===== config.mk =====
export PLATFORM = asap7
export DESIGN_NAME = regfile_wb_arbiter
export DESIGN_NICKNAME = d
export VERILOG_FILES = /design/src/rtl/mips_wb_pkg.sv /design/src/rtl/wb_scoreboard.sv /design/src/rtl/regfile_wb_arbiter.sv
export SDC_FILE = /design/constraint.sdc
export NUM_CORES = 1
export LEC_CHECK = 0
export BUFFER_PORTS_ARGS = -buffer_cell BUFx4_ASAP7_75t_R
export CAP_MARGIN = 20
export CORE_MARGIN = 1
export CORE_UTILIZATION = 58
export CORNER = WC
export CTS_CLUSTER_DIAMETER = 25
export CTS_CLUSTER_SIZE = 12
export DETAILED_ROUTE_END_ITERATION = 8
export GPL_TIMING_DRIVEN = 0
export PLACE_DENSITY = 0.88
export RECOVER_POWER = 50
export SLEW_MARGIN = 10
export SYNTH_ARGS = -nofsm -noshare
export SYNTH_HDL_FRONTEND = slang
export SYNTH_SLANG_ARGS = --single-unit
export TNS_END_PERCENT = 30

===== constraint.sdc =====
# times in ps, capacitances in fF
create_clock -name clk -period 781 [get_ports clk]
set_clock_uncertainty 5 [all_clocks]
set_input_delay 39.05 -clock clk [delete_from_list [all_inputs] [get_ports clk]]
set_output_delay 39.05 -clock clk [all_outputs]
set_load 0.5 [all_outputs]

===== src/rtl/mips_wb_pkg.sv =====
// Shared writeback types and constants for the register-file write-port arbiter.
package mips_wb_pkg;

  localparam int REG_ADDR_W = 5;
  localparam int DATA_W     = 32;

  typedef struct packed {
    logic [REG_ADDR_W-1:0] addr;
    logic [DATA_W-1:0]     data;
  } wb_req_t;

  localparam logic [REG_ADDR_W-1:0] REG_ZERO = 5'd0;

endpackage


===== src/rtl/wb_scoreboard.sv =====
// Per-register scoreboard of outstanding long-latency writes with sticky protocol-error detection.
module wb_scoreboard
  import mips_wb_pkg::*;
(
  input  logic                  clk,
  input  logic                  reset,
  input  logic                  rsv_valid,
  input  logic [REG_ADDR_W-1:0] rsv_addr,
  input  logic                  clr_valid,
  input  logic [REG_ADDR_W-1:0] clr_addr,
  output logic [31:0]           busy,
  output logic                  err
);

  logic        set_hit;
  logic        clr_hit;
  logic [31:0] busy_nxt;
  logic        err_nxt;

  always_comb begin
    set_hit  = rsv_valid && (rsv_addr != REG_ZERO);
    clr_hit  = clr_valid && (clr_addr != REG_ZERO);
    busy_nxt = busy;
    // Set is applied after clear: a fresh reservation supersedes the retiring one.
    if (clr_hit) busy_nxt[clr_addr] = 1'b0;
    if (set_hit) busy_nxt[rsv_addr] = 1'b1;
    err_nxt = err
            | (set_hit && busy[rsv_addr] && !(clr_hit && (clr_addr == rsv_addr)))
            | (clr_hit && !busy[clr_addr]);
  end

  always_ff @(posedge clk or posedge reset) begin
    if (reset) begin
      busy <= '0;
      err  <= 1'b0;
    end else begin
      busy <= busy_nxt;
      err  <= err_nxt;
    end
  end

endmodule


===== src/rtl/regfile_wb_arbiter.sv =====
// Arbitrates the register-file write port between source A (priority) and source B
// (starvation-guarded), registers the winning write and tracks outstanding B writes.
module regfile_wb_arbiter
  import mips_wb_pkg::*;
#(
  parameter int unsigned STARVE_LIMIT = 3
) (
  input  logic                  clk,
  input  logic                  reset,
  input  logic                  a_valid,
  output logic                  a_ready,
  input  logic [REG_ADDR_W-1:0] a_addr,
  input  logic [DATA_W-1:0]     a_data,
  input  logic                  b_valid,
  output logic                  b_ready,
  input  logic [REG_ADDR_W-1:0] b_addr,
  input  logic [DATA_W-1:0]     b_data,
  input  logic                  rsv_valid,
  input  logic [REG_ADDR_W-1:0] rsv_addr,
  output logic [31:0]           busy,
  output logic                  wr_en,
  output logic [REG_ADDR_W-1:0] wr_addr,
  output logic [DATA_W-1:0]     wr_data,
  output logic                  err
);

  localparam logic [3:0] STARVE_MAX = 4'(STARVE_LIMIT);

  logic [3:0] starve;
  logic       grant_a;
  logic       grant_b;
  logic       a_xfer;
  logic       b_xfer;
  wb_req_t    win;

  // Ready is held low while reset is asserted, independent of the clock.
  always_comb begin
    grant_a = 1'b0;
    grant_b = 1'b0;
    if (!reset) begin
      if (b_valid && (starve == STARVE_MAX)) grant_b = 1'b1;
      else if (a_valid)                      grant_a = 1'b1;
      else if (b_valid)                      grant_b = 1'b1;
    end
  end

  assign a_ready = grant_a;
  assign b_ready = grant_b;
  assign a_xfer  = a_valid && grant_a;
  assign b_xfer  = b_valid && grant_b;

  always_comb begin
    win = '{addr: a_addr, data: a_data};
    if (grant_b) win = '{addr: b_addr, data: b_data};
  end

  always_ff @(posedge clk or posedge reset) begin
    if (reset) begin
      starve <= '0;
    end else if (!b_valid || b_xfer) begin
      starve <= '0;
    end else if (starve != STARVE_MAX) begin
      starve <= starve + 4'd1;
    end
  end

  // Writes to register 0 are consumed but never reach the register file.
  always_ff @(posedge clk or posedge reset) begin
    if (reset) begin
      wr_en   <= 1'b0;
      wr_addr <= '0;
      wr_data <= '0;
    end else begin
      wr_en <= (a_xfer || b_xfer) && (win.addr != REG_ZERO);
      if (a_xfer || b_xfer) begin
        wr_addr <= win.addr;
        wr_data <= win.data;
      end
    end
  end

  wb_scoreboard u_scoreboard (
    .clk       (clk),
    .reset     (reset),
    .rsv_valid (rsv_valid),
    .rsv_addr  (rsv_addr),
    .clr_valid (b_xfer),
    .clr_addr  (b_addr),
    .busy      (busy),
    .err       (err)
  );

endmodule


==> impl_metrics.toml, run 1 <==
[synthesis]
synthTopCellsByCount = "103 x INVx1, 74 x DFFASRHQNx1, 55 x NAND2x1"
yosysUniqueCellTypes = 30
netlist_top_cells_area = "DFFASRHQNx1 42%, OA211x2 7.8%, NAND2x1 7.1%, INVx1 6.7%, AOI21x1 5.7%"
ys_ff_latch = 74
seq_area_frac_synth_pct = 41.6
avgSynthCellArea_um2 = 0.129
synth_warnings = 1
syn_inst = 521
async_flop_share_pct = 100
yosysMostFrequentCell = "INVx1"
synth_top_area_cell = "DFFASRHQNx1"
syn_area_um2 = 67.4
synthFlopType = "DFFASRHQNx1"
yosys.area.top_type_share_pct = 41.6

[floorplan]
fp.dieH_um = 12.8
coreArea_um2 = 113
ios = 157
start_util_pct = 59.6
die_w_um = 12.8
design.die.area_um2 = 163
num_rows = 39

[clock_tree]
clock-sinks = 74
cts-root-buf = "BUFx4"
clock_path_buffers = 2
cts_buffers = 9
path_clk_slew_ps = 35
tritoncts = "done"
clk-insertion-delay-late_ps = 93
cts-htree-levels = 3

[detailed_routing]
dr_wl_m3_um = 956
drt-m2-wl_um = 555
route.detailed.vias_per_inst = 6.90
wl_per_cell_um = 2.13
antenna_left = 0
wl_m4_um = 300
drcViolationCount = 0
dr.pass1.iters = 5
vias = 6130
drt_iter0_markers = 204
wirelength_um = 1890

[cells_and_area]
fillers = 502
area_delta_synth_final_pct = 38.9
multi_input_area_um2 = 31.3
drive_gt1_share_pct = 42.4
finish.net_count = 890
diodes = 0
utilization_pct = 82.7
regArea_um2 = 28.1

[setup_path]
slowest_stage = "DFFASRHQNx1"
required_ps = 737
cp_data_arrival_time_ps = 528
slowest_delay_ps = 121
path_class = "register to output pin"
end_kind = "output pin"
crit_top_cell = "BUFx2"
cp_cell_sequence = "NOR2x1 > AOI211x1 > BUFx2 > BUFx2 > BUFx4"
crit_path_max_fanout = 10
cp-start-kind = "register"

[global_routing]
grt_first_pass_wirelength_um = 2950
grt_max_degree = 29
grt_overflow = 0
track_usage_pct = 14.1
grt_pass1_vias = 5802

[timing]
fin_crit_ps = 572
rsz0062_at_grt = "no"
setup_ws_ps = 209
tightest_slew_ps = 287
slew_headroom_pct = 10.5
final_hold_viol_count = 0
period_share_pct = 73.3
holdWs_ps = 4.88
finalSetupTns_ps = 0
slew_viol_final = 0
fmax_mhz = 1750
setup_viol = 0

[power]
pwr-share-seq_pct = 39.6
p_int_mw = 0.183
pwr-share-clk_pct = 22.0
p_comb_share_pct = 38.5
power.switching_mw = 0.0819
swShare_pct = 30.8
leakagePower_nw = 954
peakVddDrop_mv = 1.73
p_total_mw = 0.266
p_per_area_nw_per_um2 = 2840

[job]
max_cap_violations = 0

[place]
io_buffers = 150
dp_slack_ps = 296
gp_congestion = 0.558
dp.final_hpwl_um = 1400

[status]
status = "completed"

[min_path]
hold_class = "input pin to register"
## per-stage QoR
step,instances,area (µm²)
final,889,93.6
after global routing,889,93.6
after CTS,889,94.1
after detailed placement,824,88.8
after global placement,822,88.2
after floorplan,594,70.6
## flip-flops by register name (all words and copies together) (netlist names)
signal	count
starve	4
u_scoreboard.busy	31
u_scoreboard.err	1
wr_addr	5
wr_data	32
wr_en	1
## routing by layer
layer  up-vias  track usage (%)  share of wire, %
M1        2236                -                 -
M2        3173             29.6                29
M3         622             30.2                51
M4          99             4.76                16
M5           0             4.34               4.2
M6           0                0                 0
M7           -                0                 0
## critical path, delay by kind of cell, from the launching register on
kind,cells,cell delay [ps]
flops,1,121
buf+inv,3,191
compound gates,1,80
simple gates,1,41
## cells in the final DEF (no fill, tap or decap), types with 4 or more instances in the layout
master         n
AND3x1        25
AO21x1        34
AO221x1       17
AO32x1         7
AOI21x1       33
BUFx2         79
BUFx3          7
BUFx4        159
BUFx6f         4
DFFASRHQNx1   74
INVx1        103
NAND2x1       55
NOR2x1        25
OA211x2       45
OA21x2        30
OR3x1          7
TIEHIx1       74
XOR2x2         6
## power by group through the flow
stage	clock (mW)	sequential, mW	combinational (mW)
finish	0.0584	0.105	0.102
global placement	0	0.107	0.0940
floorplan	0	0.106	0.0561
detailed placement	0	0.107	0.0960
CTS	0.0581	0.105	0.102
global route	0.0610	0.106	0.107
## kinds of logic (layout without fill, tap and decap cells)
family / count (synthesis) / after routing / share of synthesized area (%)
and+or+nand+nor: 127 / 127 / 16.8
AOI/OAI and AO/OA: 170 / 170 / 28.2
xor gates and xnor gates: 6 / 6 / 1.43
buffers and inverters: 142 / 359 / 11.8
DFF: 74 / 74 / 41.6
other: 2 / 75 / 0.130
## timing repair
action / in CTS / in global routing
resized for setup: 0 / 0
setup endpoints to repair: 0 / 0
hold buffers: 49 / 0
endpoints found under the hold margin: 54 / 0
setup buffers: 0 / 0
## cell type report
cell class                      count  area share, %
Tie cell                           75           3.50
Clock buffer                       13           1.54
Clock inverter                      3          0.280
Tap cell                           78           2.43
Multi-Input combinational cell    303           33.5
Inverter                          104           4.91
Sequential cell                    74           30.0
Timing Repair Buffer              201           20.3
Buffer                             38           3.58
## final timing paths
path / startpoint / endpoint / slack (ps) / depth (start not counted)
worst max register to register: starve[0] / wr_data[5] / 273 / 10
min in group asynchronous: reset / u_scoreboard.busy[10] / 60 / 3
worst max-delay path: starve[0] / a_ready / 209 / 5
worst min-delay path: b_addr[3] / wr_addr[3] / 5 / 3
max in group asynchronous: reset / u_scoreboard.busy[29] / 499 / 4
worst min register to register: starve[1] / starve[1] / 89 / 1
Note: power is estimated with default switching activity, not from simulation.
==> inputs of run 2 (changes only) <==
CORE_UTILIZATION = 48   (was 58)
PLACE_DENSITY = 0.78   (was 0.88)
clock period = 490 ps   (was 781 ps; I/O delays follow)
==> run 2 against run 1 <==
  * Hold slack better by 3.8 ps
  * Global-route usage down 2.0 points
  * Design area increased by 4.8%
  * Critical path type is now register to register
  * Sequential share of layout area shrank 1.4 points
  * Cell count is 7.5% higher
  * Critical endpoint is now wr_data[31]
  * Setup slack worse by 200 ps
  * Clock power rose by 56%
==> impl_metrics.toml, run 2 (synthesized netlist as in run 1, its figures left out) <==
[min_path]
hold_class = "input pin to register"
hp-start = "rsv_valid"

[detailed_routing]
drt_iter0_markers = 194
drcViolationCount = 0
route.detailed.vias_per_inst = 6.59
antenna_left = 0
wirelength_um = 1920
vias = 6300
wl_per_cell_um = 2.01
dr.pass1.iters = 4

[place]
dp.final_hpwl_um = 1390
gp_congestion = 0.587
io_buffers = 150

[timing]
holdWs_ps = 8.71
period_share_pct = 97.7
rsz0062_at_grt = "no"
fin_crit_ps = 479
tightest_slew_ps = 254
final_hold_viol_count = 0
slew_viol_final = 0
fmax_mhz = 2090
setup_viol = 0
slew_headroom_pct = 20.7

[cells_and_area]
final_cell_mix = "159 x BUFx4, 138 x BUFx2, 103 x INVx1"
largest_register_ffs = 32
fillers = 644
diodes = 0
mostFrequentLayoutCell = "BUFx4"
top_regs = "wr_data: 32 flops, u_scoreboard.busy: 31 flops, wr_addr: 5 flops"
area_delta_synth_final_pct = 45.6
drive_gt1_share_pct = 46.3
regMostFlops = "wr_data"
finish.net_count = 949

[global_routing]
grt_max_degree = 33
grt_first_pass_wirelength_um = 2990
grt_pass1_vias = 5869
grt_overflow = 0
track_usage_pct = 12.1

[floorplan]
die_w_um = 13.9
fp.dieH_um = 13.9
start_util_pct = 49.3
ios = 157
design.die.area_um2 = 192
num_rows = 43
coreArea_um2 = 137

[clock_tree]
cts-htree-levels = 3
clock-sinks = 74
clk-insertion-delay-late_ps = 91
tritoncts = "done"
cts-root-buf = "BUFx4"
path_clk_slew_ps = 33
clock_path_buffers = 2
cts_buffers = 9

[power]
p_total_mw = 0.427
pwr-share-clk_pct = 21.3
leakagePower_nw = 1010
peakVddDrop_mv = 2.02
p_comb_share_pct = 39.6
swShare_pct = 30.0
pwr-share-seq_pct = 39.1
p_int_mw = 0.298
power.switching_mw = 0.128
p_per_area_nw_per_um2 = 4350

[setup_path]
cp_top_family = "buffers and inverters"
cp_data_arrival_time_ps = 536
slowest_delay_ps = 100
path_buf_inv = 4
end_kind = "register"
path_class = "register to register"
reg2reg_from = "starve[3]"
required_ps = 548
cp_cell_sequence = "AND3x2 > NAND2x1 > AO21x2 > INVx4 > OR2x2 > BUFx3 > BUFx6f > NOR2x1 > AO221x1 > BUFx2"
crit_path_max_fanout = 10
slowest_stage = "DFFASRHQNx1"
crit_start = "starve[3]"
cp-start-kind = "register"

[status]
status = "completed"

[job]
max_cap_violations = 0
## run 2: cell count changes in the layout (fill, tap and decap cells not counted)
cell,previous run,this run
BUFx2,79,138
BUFx3,7,9
INVx3,1,0
INVx5,1,0
## run 2: path summary, 6_finish.rpt
path	slack, ps	cells after the start	to
worst max-delay path	11	10	wr_data[31]
worst min-delay path	9	3	u_scoreboard.busy[4]
worst max register to register	11	10	wr_data[31]
worst min register to register	101	2	u_scoreboard.busy[10]
max in group asynchronous	201	5	u_scoreboard.busy[11]
min in group asynchronous	59	4	wr_data[25]
## run 2: layer usage
layer / routed length, µm / global-route usage (%) / up-vias / part of all wire (%)
M1: - / - / 2354 / -
M2: 636 / 28.3 / 3290 / 33
M3: 934 / 24.2 / 580 / 49
M4: 279 / 3.06 / 76 / 15
M5: 68 / 3.77 / 0 / 3.5
M6: 0 / 0 / 0 / 0
M7: 0 / 0 / - / 0
## run 2: power groups by stage
stage	logic [mW]	registers [mW]	clock network, mW
floorplan	0.0892	0.168	0
global placement	0.150	0.170	0
detailed placement	0.153	0.170	0
CTS	0.169	0.166	0.0924
global route	0.177	0.168	0.0973
finish	0.169	0.167	0.0910
## run 2: area by class of cell
cell class / count / area, µm² / share of cell area [%]
tap: 86 / 2.51 / 2.55
multi-input combinational: 303 / 31.3 / 31.9
clock buffer: 15 / 1.59 / 1.62
buffer: 37 / 3.30 / 3.36
timing repair buffer: 261 / 23.4 / 23.9
sequential: 74 / 28.1 / 28.6
clock inverter: 1 / 0.0875 / 0.0891
tie: 75 / 3.28 / 3.34
inverter: 104 / 4.59 / 4.68
## run 2: repair_timing
action | CTS | global route
hold endpoints to repair | 57 | 6
pin swaps | 1 | 0
gates cloned | 0 | 0
setup buffers | 4 | 0
resized for setup | 1 | 1
endpoints found under the setup margin | 2 | 3
hold buffers | 99 | 6
## run 2: through the flow
step           worst slack (ps)  cell area (µm²)  setup TNS [ps]  util (%)  std cells
2_1_floorplan              47.0             70.6               0         -        594
3_3_place_gp              -34.6             88.4           -2277      64.7        830
3_5_place_dp               11.4             89.1               0      65.2        832
4_1_cts                    15.6             98.2               0      71.9        950
5_1_grt                    1.15             98.2               0      71.8        956
6_report                   11.5             98.2               0      71.8        956
## run 2: tightest hold or removal path: cells and delay by family
kind	cells	cell delay [ps]
compound gates	1	37
buf+inv	2	69
==> inputs of run 3 (changes only) <==
--- a/config.mk
+++ b/config.mk
@@ -16,2 +16,3 @@
 export GPL_TIMING_DRIVEN = 0
+export MAX_ROUTING_LAYER = M5
 export PLACE_DENSITY = 0.78
==> constraint.sdc (replaced) <==
# times in ps, capacitances in fF
create_clock -name clk -period 490 [get_ports clk]
set_clock_uncertainty 5 [all_clocks]
set_input_delay 49 -clock clk [delete_from_list [all_inputs] [get_ports clk]]
set_output_delay 49 -clock clk [all_outputs]
set_load 0.5 [all_outputs]
==> run 3 against run 2 <==
  * Combinational power decreased by 4%
  * Critical path type unchanged
  * Cell count decreased by 5.6%
  * Hold slack improved by 7.5 ps
  * Total power decreased by 1.7%
  * Routed wire length decreased by 3.2%
  * Clock-buffer cell count unchanged
  * Core utilization decreased by 2.7 points
  * Highest routed layer unchanged
  * Sequential share of layout area increased by 1.1 points
  * Maximum frequency decreased by 0.41%
  * Critical path depth decreased by 1
==> impl_metrics.toml, run 3 (synthesized netlist as in run 1, its figures left out) <==
[timing]
tightest_slew_ps = 248
setup_viol = 0
slew_headroom_pct = 22.5
slew_viol_final = 0
holdWs_ps = 16.2
fin_crit_ps = 480
finalSetupTns_ps = 0
fmax_mhz = 2080
period_share_pct = 98.1
final_hold_viol_count = 0

[setup_path]
path_class = "register to register"
required_ps = 547
endpoint = "wr_data[31]"
end_kind = "register"
cp_data_arrival_time_ps = 538
cp-start-kind = "register"
ff2ff_path_depth = 9
reg2reg_from = "starve[3]"
r2r_slack_ps = 10
r2r-end = "wr_data[31]"
crit_start = "starve[3]"
crit_path_max_fanout = 10

[detailed_routing]
route.detailed.vias_per_inst = 6.66
dr_wl_m3_um = 885
wirelength_um = 1860
antenna_left = 0
drt-m2-wl_um = 655
vias = 6008
wl_m4_um = 243
drcViolationCount = 0
wl_per_cell_um = 2.06
drt_iter0_markers = 123
dr.pass1.iters = 4

[clock_tree]
clk-insertion-delay-late_ps = 92
tritoncts = "done"
path_clk_slew_ps = 34
clock_path_buffers = 2
cts_buffers = 9
clock-sinks = 74
cts-htree-levels = 3
cts-root-buf = "BUFx4"

[floorplan]
ios = 157
fp.dieH_um = 13.9
start_util_pct = 49.3
die_w_um = 13.9
coreArea_um2 = 137
design.die.area_um2 = 192
num_rows = 43

[power]
leakagePower_nw = 966
pwr-share-clk_pct = 21.7
p_comb_share_pct = 38.6
p_total_mw = 0.420
power.switching_mw = 0.126
peakVddDrop_mv = 2.03
swShare_pct = 30.0
p_int_mw = 0.293
pwr-share-seq_pct = 39.7
p_per_area_nw_per_um2 = 4450

[global_routing]
grtUsagem2_pct = 28.0
m4_usage_pct = 2.69
grt_first_pass_wirelength_um = 2880
grt_max_degree = 33
gr-max-usage-layer = "M2"
grt_pass1_vias = 5625
use_m3_pct = 23.1
track_usage_pct = 15.3
grt_overflow = 0

[cells_and_area]
mostFrequentLayoutCell = "BUFx4"
final_cells = 902
utilization_pct = 69.1
area_delta_synth_final_pct = 40.0
diodes = 0
regMostFlops = "wr_data"
final_cell_mix = "159 x BUFx4, 103 x INVx1, 83 x BUFx2"
top_regs = "wr_data: 32 flops, u_scoreboard.busy: 31 flops, wr_addr: 5 flops"
finish.net_count = 895
drive_gt1_share_pct = 42.8
largest_register_ffs = 32
fillers = 690

[job]
max_cap_violations = 0

[place]
io_buffers = 150
dp.final_hpwl_um = 1390
gp_congestion = 0.632
dp_cells = 832

[min_path]
hold_class = "input pin to register"
hp-start = "b_addr[3]"

[status]
status = "completed"
## run 3: cell types whose count changed in the layout (fill, tap and decap cells not counted)
cell | before | now
BUFx2 | 138 | 83
BUFx12f | 1 | 2
## run 3: final cells by class
| class | count | area (µm²) | area share, % |
|---|---|---|---|
| repair buffers | 207 | 19.5 | 20.6 |
| inverters | 104 | 4.59 | 4.86 |
| clock buffers | 15 | 1.59 | 1.68 |
| clock inverters | 1 | 0.0875 | 0.0927 |
| plain buffers | 37 | 3.48 | 3.69 |
| flip-flops and latches | 74 | 28.1 | 29.7 |
| multi-input cells | 303 | 31.3 | 33.2 |
| tie cells | 75 | 3.28 | 3.47 |
| well taps | 86 | 2.51 | 2.66 |
## run 3: critical path, stage by stage, from the launching register on
cell,delay [ps]
DFFASRHQNx1,93
AND3x2,55
AOI211x1,46
BUFx3,52
OR2x2,38
BUFx3,41
BUFx12f,37
NOR2x1,17
AO221x1,32
BUFx2,28
## run 3: through the flow
| step | area [µm²] | setup WS, ps |
|---|---|---|
| final | 94.4 | 9.51 |
| after global routing | 94.4 | -1.06 |
| after CTS | 94.2 | 3.12 |
| after detailed placement | 89.1 | 11.3 |
| after global placement | 88.4 | -59.2 |
| after floorplan | 70.6 | 47.0 |
## run 3: metal layers
| metal | up-vias | share of wire, % |
|---|---|---|
| M1 | 2246 | - |
| M2 | 3156 | 35 |
| M3 | 528 | 48 |
| M4 | 78 | 13 |
| M5 | 0 | 3.9 |
| M6 | 0 | 0 |
| M7 | - | 0 |
## run 3: worst min path at each step
stage | slack [ps] | cells after the start | end
after global routing | 10 | 3 | wr_addr[3]
after global placement | 86 | 1 | starve[1]
after CTS | 0.2 | 2 | wr_data[3]
after floorplan | 45 | 1 | starve[3]
final | 16 | 3 | wr_addr[3]
after detailed placement | 87 | 2 | wr_data[25]
## run 3: power by group through the flow
stage,combinational (mW),sequential [mW],clock [mW]
finish,0.162,0.167,0.0910
floorplan,0.0892,0.168,0
CTS,0.162,0.166,0.0924
global placement,0.150,0.170,0
global route,0.170,0.168,0.0973
detailed placement,0.153,0.170,0
## run 3: timing repair
item                                    in CTS  in global routing
endpoints found under the setup margin       2                  3
pin swaps                                    1                  1
setup buffers                                4                  2
endpoints found under the hold margin       50                  5
hold buffers                                44                  5
resized for setup                            2                  3
